**src/rtl/crem_cmd_ctrl.sv**
```systemverilog
// Command/response controller: decodes write, read and ALU frames from the RX byte stream.
// Define CREM_ERR_RESP_EN to build the ERR state (0xEE reply on bad opcode or frame timeout).
module crem_cmd_ctrl #(
  parameter int DATA_WIDTH     = 8,
  parameter int ADDR_WIDTH     = 4,
  parameter int FUN_WIDTH      = 4,
  parameter int TIMEOUT_CYCLES = 1024
) (
  input  logic                    CLK,
  input  logic                    RST,
  input  logic [DATA_WIDTH-1:0]   RX_DATA,
  input  logic                    RX_VALID,
  output logic                    REG_WR_EN,
  output logic                    REG_RD_EN,
  output logic [ADDR_WIDTH-1:0]   REG_ADDR,
  output logic [DATA_WIDTH-1:0]   REG_WR_DATA,
  input  logic [DATA_WIDTH-1:0]   REG_RD_DATA,
  input  logic                    REG_RD_VALID,
  output logic                    ALU_EN,
  output logic [FUN_WIDTH-1:0]    ALU_FUN,
  output logic                    GATE_EN,
  input  logic [2*DATA_WIDTH-1:0] ALU_OUT,
  input  logic                    ALU_OUT_VALID,
  output logic [DATA_WIDTH-1:0]   TX_DATA,
  output logic                    TX_VALID,
  input  logic                    TX_FULL,
  output logic                    OVR_ERR
);

  localparam int CNT_W = $clog2(TIMEOUT_CYCLES);
  localparam logic [DATA_WIDTH-1:0] OP_WR  = DATA_WIDTH'(8'hAA);
  localparam logic [DATA_WIDTH-1:0] OP_RD  = DATA_WIDTH'(8'hBB);
  localparam logic [DATA_WIDTH-1:0] OP_ALU = DATA_WIDTH'(8'hCC);
  localparam logic [DATA_WIDTH-1:0] OP_FUN = DATA_WIDTH'(8'hDD);
`ifdef CREM_ERR_RESP_EN
  localparam logic [DATA_WIDTH-1:0] ERR_WORD = DATA_WIDTH'(8'hEE);
`endif

  typedef enum logic [3:0] {
    IDLE,
    WR_ADDR,
    WR_DATA,
    RD_ADDR,
    RD_WAIT,
    OP_A,
    OP_B,
    FUN,
    ALU_WAIT,
    TX_RD,
    TX_LO,
    TX_HI
`ifdef CREM_ERR_RESP_EN
    , ERR
`endif
  } state_t;

  state_t                  state, state_nxt;
  logic [CNT_W-1:0]        cnt, cnt_nxt;
  logic [ADDR_WIDTH-1:0]   frame_addr, frame_addr_nxt;
  logic [DATA_WIDTH-1:0]   rd_data_q, rd_data_nxt;
  logic [2*DATA_WIDTH-1:0] alu_res_q, alu_res_nxt;
  logic [ADDR_WIDTH-1:0]   reg_addr_q, reg_addr_nxt;
  logic [DATA_WIDTH-1:0]   reg_wr_data_q, reg_wr_data_nxt;
  logic                    reg_wr_en_q, reg_wr_en_nxt;
  logic                    reg_rd_en_q, reg_rd_en_nxt;
  logic                    alu_en_q, alu_en_nxt;
  logic                    gate_en_q, gate_en_nxt;
  logic [FUN_WIDTH-1:0]    alu_fun_q, alu_fun_nxt;
  logic [DATA_WIDTH-1:0]   tx_data_q, tx_data_nxt;
  logic                    tx_valid_q, tx_valid_nxt;
  logic                    ovr_err_q, ovr_err_nxt;
  logic                    rx_state, timed_state, expired, abort;

  always_ff @(posedge CLK) begin
    if (!RST) begin
      state         <= IDLE;
      cnt           <= '0;
      frame_addr    <= '0;
      rd_data_q     <= '0;
      alu_res_q     <= '0;
      reg_addr_q    <= '0;
      reg_wr_data_q <= '0;
      reg_wr_en_q   <= 1'b0;
      reg_rd_en_q   <= 1'b0;
      alu_en_q      <= 1'b0;
      gate_en_q     <= 1'b0;
      alu_fun_q     <= '0;
      tx_data_q     <= '0;
      tx_valid_q    <= 1'b0;
      ovr_err_q     <= 1'b0;
    end else begin
      state         <= state_nxt;
      cnt           <= cnt_nxt;
      frame_addr    <= frame_addr_nxt;
      rd_data_q     <= rd_data_nxt;
      alu_res_q     <= alu_res_nxt;
      reg_addr_q    <= reg_addr_nxt;
      reg_wr_data_q <= reg_wr_data_nxt;
      reg_wr_en_q   <= reg_wr_en_nxt;
      reg_rd_en_q   <= reg_rd_en_nxt;
      alu_en_q      <= alu_en_nxt;
      gate_en_q     <= gate_en_nxt;
      alu_fun_q     <= alu_fun_nxt;
      tx_data_q     <= tx_data_nxt;
      tx_valid_q    <= tx_valid_nxt;
      ovr_err_q     <= ovr_err_nxt;
    end
  end

  always_comb begin
    state_nxt       = state;
    frame_addr_nxt  = frame_addr;
    rd_data_nxt     = rd_data_q;
    alu_res_nxt     = alu_res_q;
    reg_addr_nxt    = reg_addr_q;
    reg_wr_data_nxt = reg_wr_data_q;
    alu_en_nxt      = alu_en_q;
    gate_en_nxt     = gate_en_q;
    alu_fun_nxt     = alu_fun_q;
    tx_data_nxt     = tx_data_q;
    reg_wr_en_nxt   = 1'b0;
    reg_rd_en_nxt   = 1'b0;
    tx_valid_nxt    = 1'b0;
    ovr_err_nxt     = 1'b0;
    abort           = 1'b0;

    rx_state    = state inside {IDLE, WR_ADDR, WR_DATA, RD_ADDR, OP_A, OP_B, FUN};
    timed_state = state inside {WR_ADDR, WR_DATA, RD_ADDR, RD_WAIT, OP_A, OP_B, FUN, ALU_WAIT};
    expired     = timed_state && (cnt == CNT_W'(TIMEOUT_CYCLES - 1));

    // A word landing on the expiry cycle loses to the timeout and is reported as dropped.
    if (RX_VALID && (!rx_state || expired))
      ovr_err_nxt = 1'b1;

    case (state)
      IDLE: begin
        if (RX_VALID) begin
          if (RX_DATA == OP_WR)       state_nxt = WR_ADDR;
          else if (RX_DATA == OP_RD)  state_nxt = RD_ADDR;
          else if (RX_DATA == OP_ALU) state_nxt = OP_A;
          else if (RX_DATA == OP_FUN) state_nxt = FUN;
`ifdef CREM_ERR_RESP_EN
          else                        state_nxt = ERR;
`endif
        end
      end
      WR_ADDR: begin
        if (expired) abort = 1'b1;
        else if (RX_VALID) begin
          frame_addr_nxt = RX_DATA[ADDR_WIDTH-1:0];
          state_nxt      = WR_DATA;
        end
      end
      WR_DATA: begin
        if (expired) abort = 1'b1;
        else if (RX_VALID) begin
          reg_wr_en_nxt   = 1'b1;
          reg_addr_nxt    = frame_addr;
          reg_wr_data_nxt = RX_DATA;
          state_nxt       = IDLE;
        end
      end
      RD_ADDR: begin
        if (expired) abort = 1'b1;
        else if (RX_VALID) begin
          reg_rd_en_nxt = 1'b1;
          reg_addr_nxt  = RX_DATA[ADDR_WIDTH-1:0];
          state_nxt     = RD_WAIT;
        end
      end
      RD_WAIT: begin
        if (REG_RD_VALID) begin
          rd_data_nxt = REG_RD_DATA;
          state_nxt   = TX_RD;
        end else if (expired) abort = 1'b1;
      end
      OP_A: begin
        if (expired) abort = 1'b1;
        else if (RX_VALID) begin
          reg_wr_en_nxt   = 1'b1;
          reg_addr_nxt    = ADDR_WIDTH'(0);
          reg_wr_data_nxt = RX_DATA;
          state_nxt       = OP_B;
        end
      end
      OP_B: begin
        if (expired) abort = 1'b1;
        else if (RX_VALID) begin
          reg_wr_en_nxt   = 1'b1;
          reg_addr_nxt    = ADDR_WIDTH'(1);
          reg_wr_data_nxt = RX_DATA;
          state_nxt       = FUN;
        end
      end
      FUN: begin
        if (expired) abort = 1'b1;
        else if (RX_VALID) begin
          alu_fun_nxt = RX_DATA[FUN_WIDTH-1:0];
          alu_en_nxt  = 1'b1;
          gate_en_nxt = 1'b1;
          state_nxt   = ALU_WAIT;
        end
      end
      ALU_WAIT: begin
        if (ALU_OUT_VALID) begin
          alu_res_nxt = ALU_OUT;
          alu_en_nxt  = 1'b0;
          gate_en_nxt = 1'b0;
          state_nxt   = TX_LO;
        end else if (expired) abort = 1'b1;
      end
      TX_RD: begin
        if (!TX_FULL) begin
          tx_valid_nxt = 1'b1;
          tx_data_nxt  = rd_data_q;
          state_nxt    = IDLE;
        end
      end
      TX_LO: begin
        if (!TX_FULL) begin
          tx_valid_nxt = 1'b1;
          tx_data_nxt  = alu_res_q[DATA_WIDTH-1:0];
          state_nxt    = TX_HI;
        end
      end
      TX_HI: begin
        if (!TX_FULL) begin
          tx_valid_nxt = 1'b1;
          tx_data_nxt  = alu_res_q[2*DATA_WIDTH-1:DATA_WIDTH];
          state_nxt    = IDLE;
        end
      end
`ifdef CREM_ERR_RESP_EN
      ERR: begin
        if (!TX_FULL) begin
          tx_valid_nxt = 1'b1;
          tx_data_nxt  = ERR_WORD;
          state_nxt    = IDLE;
        end
      end
`endif
      default: state_nxt = IDLE;
    endcase

    if (abort) begin
      alu_en_nxt  = 1'b0;
      gate_en_nxt = 1'b0;
`ifdef CREM_ERR_RESP_EN
      state_nxt   = ERR;
`else
      state_nxt   = IDLE;
`endif
    end

    // Every accepted word outside IDLE moves the FSM, so a state change doubles as the progress mark.
    if ((state_nxt != state) || !timed_state)
      cnt_nxt = '0;
    else
      cnt_nxt = cnt + CNT_W'(1);
  end

  assign REG_WR_EN   = reg_wr_en_q;
  assign REG_RD_EN   = reg_rd_en_q;
  assign REG_ADDR    = reg_addr_q;
  assign REG_WR_DATA = reg_wr_data_q;
  assign ALU_EN      = alu_en_q;
  assign ALU_FUN     = alu_fun_q;
  assign GATE_EN     = gate_en_q;
  assign TX_DATA     = tx_data_q;
  assign TX_VALID    = tx_valid_q;
  assign OVR_ERR     = ovr_err_q;

endmodule

```
**config.mk**
```make
export PLATFORM = ihp-sg13g2
export DESIGN_NAME = crem_cmd_ctrl
export DESIGN_NICKNAME = d
export VERILOG_FILES = /design/src/rtl/crem_cmd_ctrl.sv
export SDC_FILE = /design/constraint.sdc
export NUM_CORES = 1
export LEC_CHECK = 0
export ABC_AREA = 1
export BUFFER_PORTS_ARGS = -buffer_cell sg13g2_buf_2
export CAP_MARGIN = 20
export CORE_MARGIN = 20
export CORE_UTILIZATION = 58
export CTS_CLUSTER_SIZE = 8
export DETAILED_ROUTE_END_ITERATION = 8
export PLACE_DENSITY = 0.85
export SYNTH_ARGS = -nofsm -noshare
export SYNTH_HDL_FRONTEND = slang
export SYNTH_SLANG_ARGS = --single-unit
```
**constraint.sdc**
```tcl
create_clock -name CLK -period 2.9 [get_ports CLK]
set_input_delay 0.435 -clock CLK [delete_from_list [all_inputs] [get_ports CLK]]
set_output_delay 0.435 -clock CLK [all_outputs]
set_load 0.1 [all_outputs]
```
# After elaboration in Yosys (flattened, before gate mapping)
# Index checks and enable logic that the tools add are counted.
[op_classes]
n_reduce_logical = 29
add_sub_neg = 1
bitwise = 2
n_mux = 48
eq_ne = 31
[op_table]
columns = ["op", "n"]
rows = [
  ["$mux 4", 30],
  ["$pmux 4 s11", 1],
  ["$eq 8x8->1 const B", 4],
  ["$ne 2x2->1 const B", 14],
  ["$mux 8", 3],
  ["$pmux 8 s3", 1],
  ["$eq 4x3->1 const B", 4],
  ["$eq 4x4->1 const B", 4],
  ["$pmux 4 s4", 1],
  ["$add 10x1->10 const B", 1],
  ["$eq 10x10->1 const B", 1],
  ["$mux 1", 10],
  ["$reduce_and 2->1", 5],
  ["$reduce_and 3->1", 3],
  ["$reduce_and 9->1", 1],
  ["$eq 4x2->1 const B", 2],
  ["$reduce_and 4->1", 2],
  ["$reduce_bool 8->1", 1],
  ["$reduce_bool 7->1", 1],
  ["$reduce_or 2->1", 3],
  ["$reduce_or 3->1", 2],
  ["$reduce_or 6->1", 1],
  ["$eq 4x1->1 const B", 1],
  ["$logic_not 4->1", 1],
  ["other kinds (10)", 14],
]
[word_totals]
elab_cells = 125
regBits = 71
inputBits = 38
out_inout_bits = 30

# Logic depth before layout (Yosys ltp)
[depth]
depth_word = 11
ltp_mapped = 17

# Worst setup path after synthesis
# OpenSTA, ideal clock, no wires.
[synth_timing]
kind = "register -> register"
startpoint = "register cnt[0]"
endpoint = "register cnt[1]"
slack_ns = 1.229
t_required_ns = 2.767
arrival_time_ns = 1.538
path_stages_with_launch = 14
path_cell_list = "dfrbpq_1 nand2_2 nor3_2 nand4_1 nor3_2 nand3_1 nand2_2 nor2b_2 buf_8 nor2_2 nand3b_1 a21oi_2 nand2_2 nor3_1"
[synth_between]
elab_chain_len = 9
[synth_rtl]
columns = ["item", "line", "text"]
rows = [
  ["from (decl)", "58", "logic [CNT_W-1:0] cnt, cnt_nxt;"],
  ["from (signal assigned)", "93", "cnt <= cnt_nxt;"],
  ["$eq 10x10->1", "129", "expired = timed_state && (cnt == CNT_W'(TIMEOUT_CYCLES - 1));"],
  ["$logic_and 1x1->1", "129", ""],
  ["$mux 1", "-", ""],
  ["$mux 1 (on tied branches)", "172, 205", ""],
  ["$pmux 1 s3", "135", "case (state)"],
  ["$mux 4", "245", "if (abort) begin"],
  ["$ne 4x4->1", "256", "if ((state_nxt != state) || !timed_state)"],
  ["$logic_or 1x1->1", "256", ""],
  ["$reduce_or 2->1 (no line)", "-", ""],
]
# Parallel ways exist; a longest one is shown, timed or not.
# A chain may end at the register's enable or synchronous reset.

# Final worst setup path
[layout_timing]
startpoint = "register cnt[0]"
endpoint = "register cnt[6]"
# The elaborated chain is that of the path after synthesis.

==> out/results.ini <==
[hold_path]
hold_start = REG_RD_DATA[7]
hp-class = in -> reg
hold-path-cell-count = 3
min_to = rd_data_q[7]$_SDFFE_PN0P_

[timing]
slew_violations = 0
hold_violations = 0
period_minus_slack_ns = 1.996
setup_viol = 0
post-route-period-util_pct = 68.84
skew_ns = 0.003414
drv_fanout = 1
holdWs_ns = 0.2638
fmax_ghz = 0.5009
tightestPinTransition_ns = 0.3681
rsz0062_at_grt = no
final.setup.tns_ns = 0
slew_headroom_pct = 85.32

[yosys]
synth_top_area_share_pct = 55.55
seq_area_frac_synth_pct = 55.55
avgSynthCellArea_um2 = 15.93
synth_area_leaders = dfrbpq_1 (56%), a21oi_1 (8.1%), o21ai_1 (7.4%)
syn-cell-area_um2 = 6261
synth_top_area_cell = dfrbpq_1
synth.distinct_cells = 28
yosys_register_bits = 71
synth_cells = 393
yosys_warnings = 1

[routing]
drtIter0Drc = 273
wl_metal2_um = 6459
ant_nets = 0
drc = 0
dr.pass1.iters = 4
viasPerCell = 5.459
wl_um = 12080
topRoutingLayerUsed = Metal4
metal3_length_um = 5245
wl_per_cell_um = 21.57
via_count = 3057
routed-wl-metal4_um = 377

[clock_tree]
clk_pin_slew_ns = 0.03
cts_setup_buffers = 0
cts_tree = built
cts_buffers = 17
htree_levels = 4
cts_buffer_depth = 2
clk_latency_ns = 0.33
cts_hold_buf = 0
cts.repair.resized = 0
clock_sinks = 71
root_buffer = buf_4

[die]
core-area_um2 = 10190
die_w_um = 143.9
num_rows = 26
io_pins = 68
well_tap_count = 0
initial_core_util_pct = 61.45
die_h_um = 143.9
die_area_um2 = 20710

[worst_setup_path]
worstPathArrival_ns = 2.18
r2r-end = cnt[6]$_SDFF_PP0_
end_kind = flip-flop
cp-startpoint = cnt[0]$_SDFF_PP0_
ff2ff_path_depth = 15
path_max_fanout = 7
r2r-start = cnt[0]$_SDFF_PP0_
worstPathRequired_ns = 3.09
cp-start-kind = flip-flop
critical_path_class = reg -> reg
reg2reg_setup_slack_ns = 0.90

[placement]
gp_congestion = 0.5194
port_buffers = 67
hpwl_um = 9584

[pwr]
ir_drop_v = 0.002650
p_leak_uw = 0.1874
powerDensity_nw_per_um2 = 278.2

[global_route]
grt_antenna_before_repair = 0
grt_pass1_vias = 3134
grt_max_degree = 17
overflow = 0
grt_pass1_wl_um = 19060
track_usage_pct = 8.386

[cells_and_area]
area_growth_pct = 24.75
post-route-util_pct = 76.66
diodes = 0
nNetsFinal = 591
post_route_cells_drive_above_1_share_pct = 17.50

[status]
outcome = finished, violations left
violations = max-fanout violations

[job]
drv_cap = 0

-- per-layer routing --
layer	up-vias	track usage, %
Metal5	-	0
Metal4	0	0
Metal3	74	13.11
Metal2	1356	21.39
Metal1	1627	-
-- power by group --
part | switching, µW | total (µW) | internal [µW]
clock | 271 | 696 | 425
sequential | 6.58 | 1350 | 1340
combinational | 91.6 | 128 | 36.2
-- Yosys cell counts (all sizes together) --
cell,count
a21oi,58
a221oi,10
a22oi,11
and2,1
and3,2
buf,19
dfrbpq,71
inv,62
nand2,35
nand2b,5
nand3,8
nand3b,3
nand4,2
nor2,24
nor2b,3
nor3,19
o21ai,51
or2,1
tiehi,1
xnor2,7
-- per-stage QoR --
stage | cells | power, µW | worst slack, ns | cell area (µm²)
6_report | 560 | 2173 | 0.9035 | 7811
4_1_cts | 560 | 2184 | 0.9234 | 7811
3_5_place_dp | 534 | 1488 | 0.9003 | 7370
2_1_floorplan | 463 | 1445 | 1.230 | 6770
5_1_grt | 560 | 2237 | 0.7135 | 7811
3_3_place_gp | 534 | 1484 | 1.013 | 7370
-- layout make-up --
class,instances,area (µm²)
repair buffers,90,774.7
fillers,469,2379
multi-input cells,240,2261
tie cells,71,515.3
clock buffers,17,391.9
inverters,62,341.1
flip-flops and latches,71,3478
clock inverters,9,48.99
-- registers in the layout, indices dropped and copies added, names as in the netlist, 4 cells and up --
signal,count
alu_res_q,16
cnt,10
TX_DATA,8
state,4
ALU_FUN,4
rd_data_q,8
frame_addr,4
REG_WR_DATA,8
REG_ADDR,4
-- placed cells by master (no fill, tap or decap), types with 11 or more instances in the layout --
master    netlist  routed
dfrbpq_1       71      71
tiehi           1      71
inv_1          60      69
buf_2           2      67
a21oi_1        56      56
o21ai_1        51      51
nand2_1        31      31
nor2_1         23      23
buf_1          15      23
nor3_1         16      16
buf_8           2      16
a22oi_1        11      11
-- worst max path at each step --
stage | slack [ns] | endpoint
6_report | 0.90 | cnt[6]$_SDFF_PP0_
2_1_floorplan | 1.23 | cnt[1]$_SDFF_PP0_
3_5_place_dp | 0.90 | cnt[6]$_SDFF_PP0_
4_1_cts | 0.92 | cnt[6]$_SDFF_PP0_
5_1_grt | 0.71 | cnt[6]$_SDFF_PP0_
3_3_place_gp | 1.01 | cnt[8]$_SDFF_PP0_
-- logic make-up (layout without fill, tap and decap cells) --
| logic type | after synthesis | after routing | share of synthesized area, % |
|---|---|---|---|
| AO/OA/AOI/OAI | 130 | 130 | 20.19 |
| XOR/XNOR | 7 | 7 | 1.623 |
| buffers and inverters | 81 | 178 | 8.230 |
| flip-flops | 71 | 71 | 55.55 |
| other | 1 | 71 | 0.1159 |
| AND/OR/NAND/NOR | 103 | 103 | 14.29 |
-- critical path: stages (launching register included) --
cell and delay (ns):
dfrbpq_1 0.22, nand2_2 0.09, nor3_2 0.14, nand4_1 0.24, nor3_2 0.15, nand3_1 0.21, nand2_2 0.10, inv_1 0.06
nand2_1 0.05, nand2_1 0.07, nand3b_1 0.05, nand2_1 0.07, nand2_1 0.05, nand2_2 0.07, buf_1 0.16, nor3_1 0.14
Power figures use the tool's default switching activity.
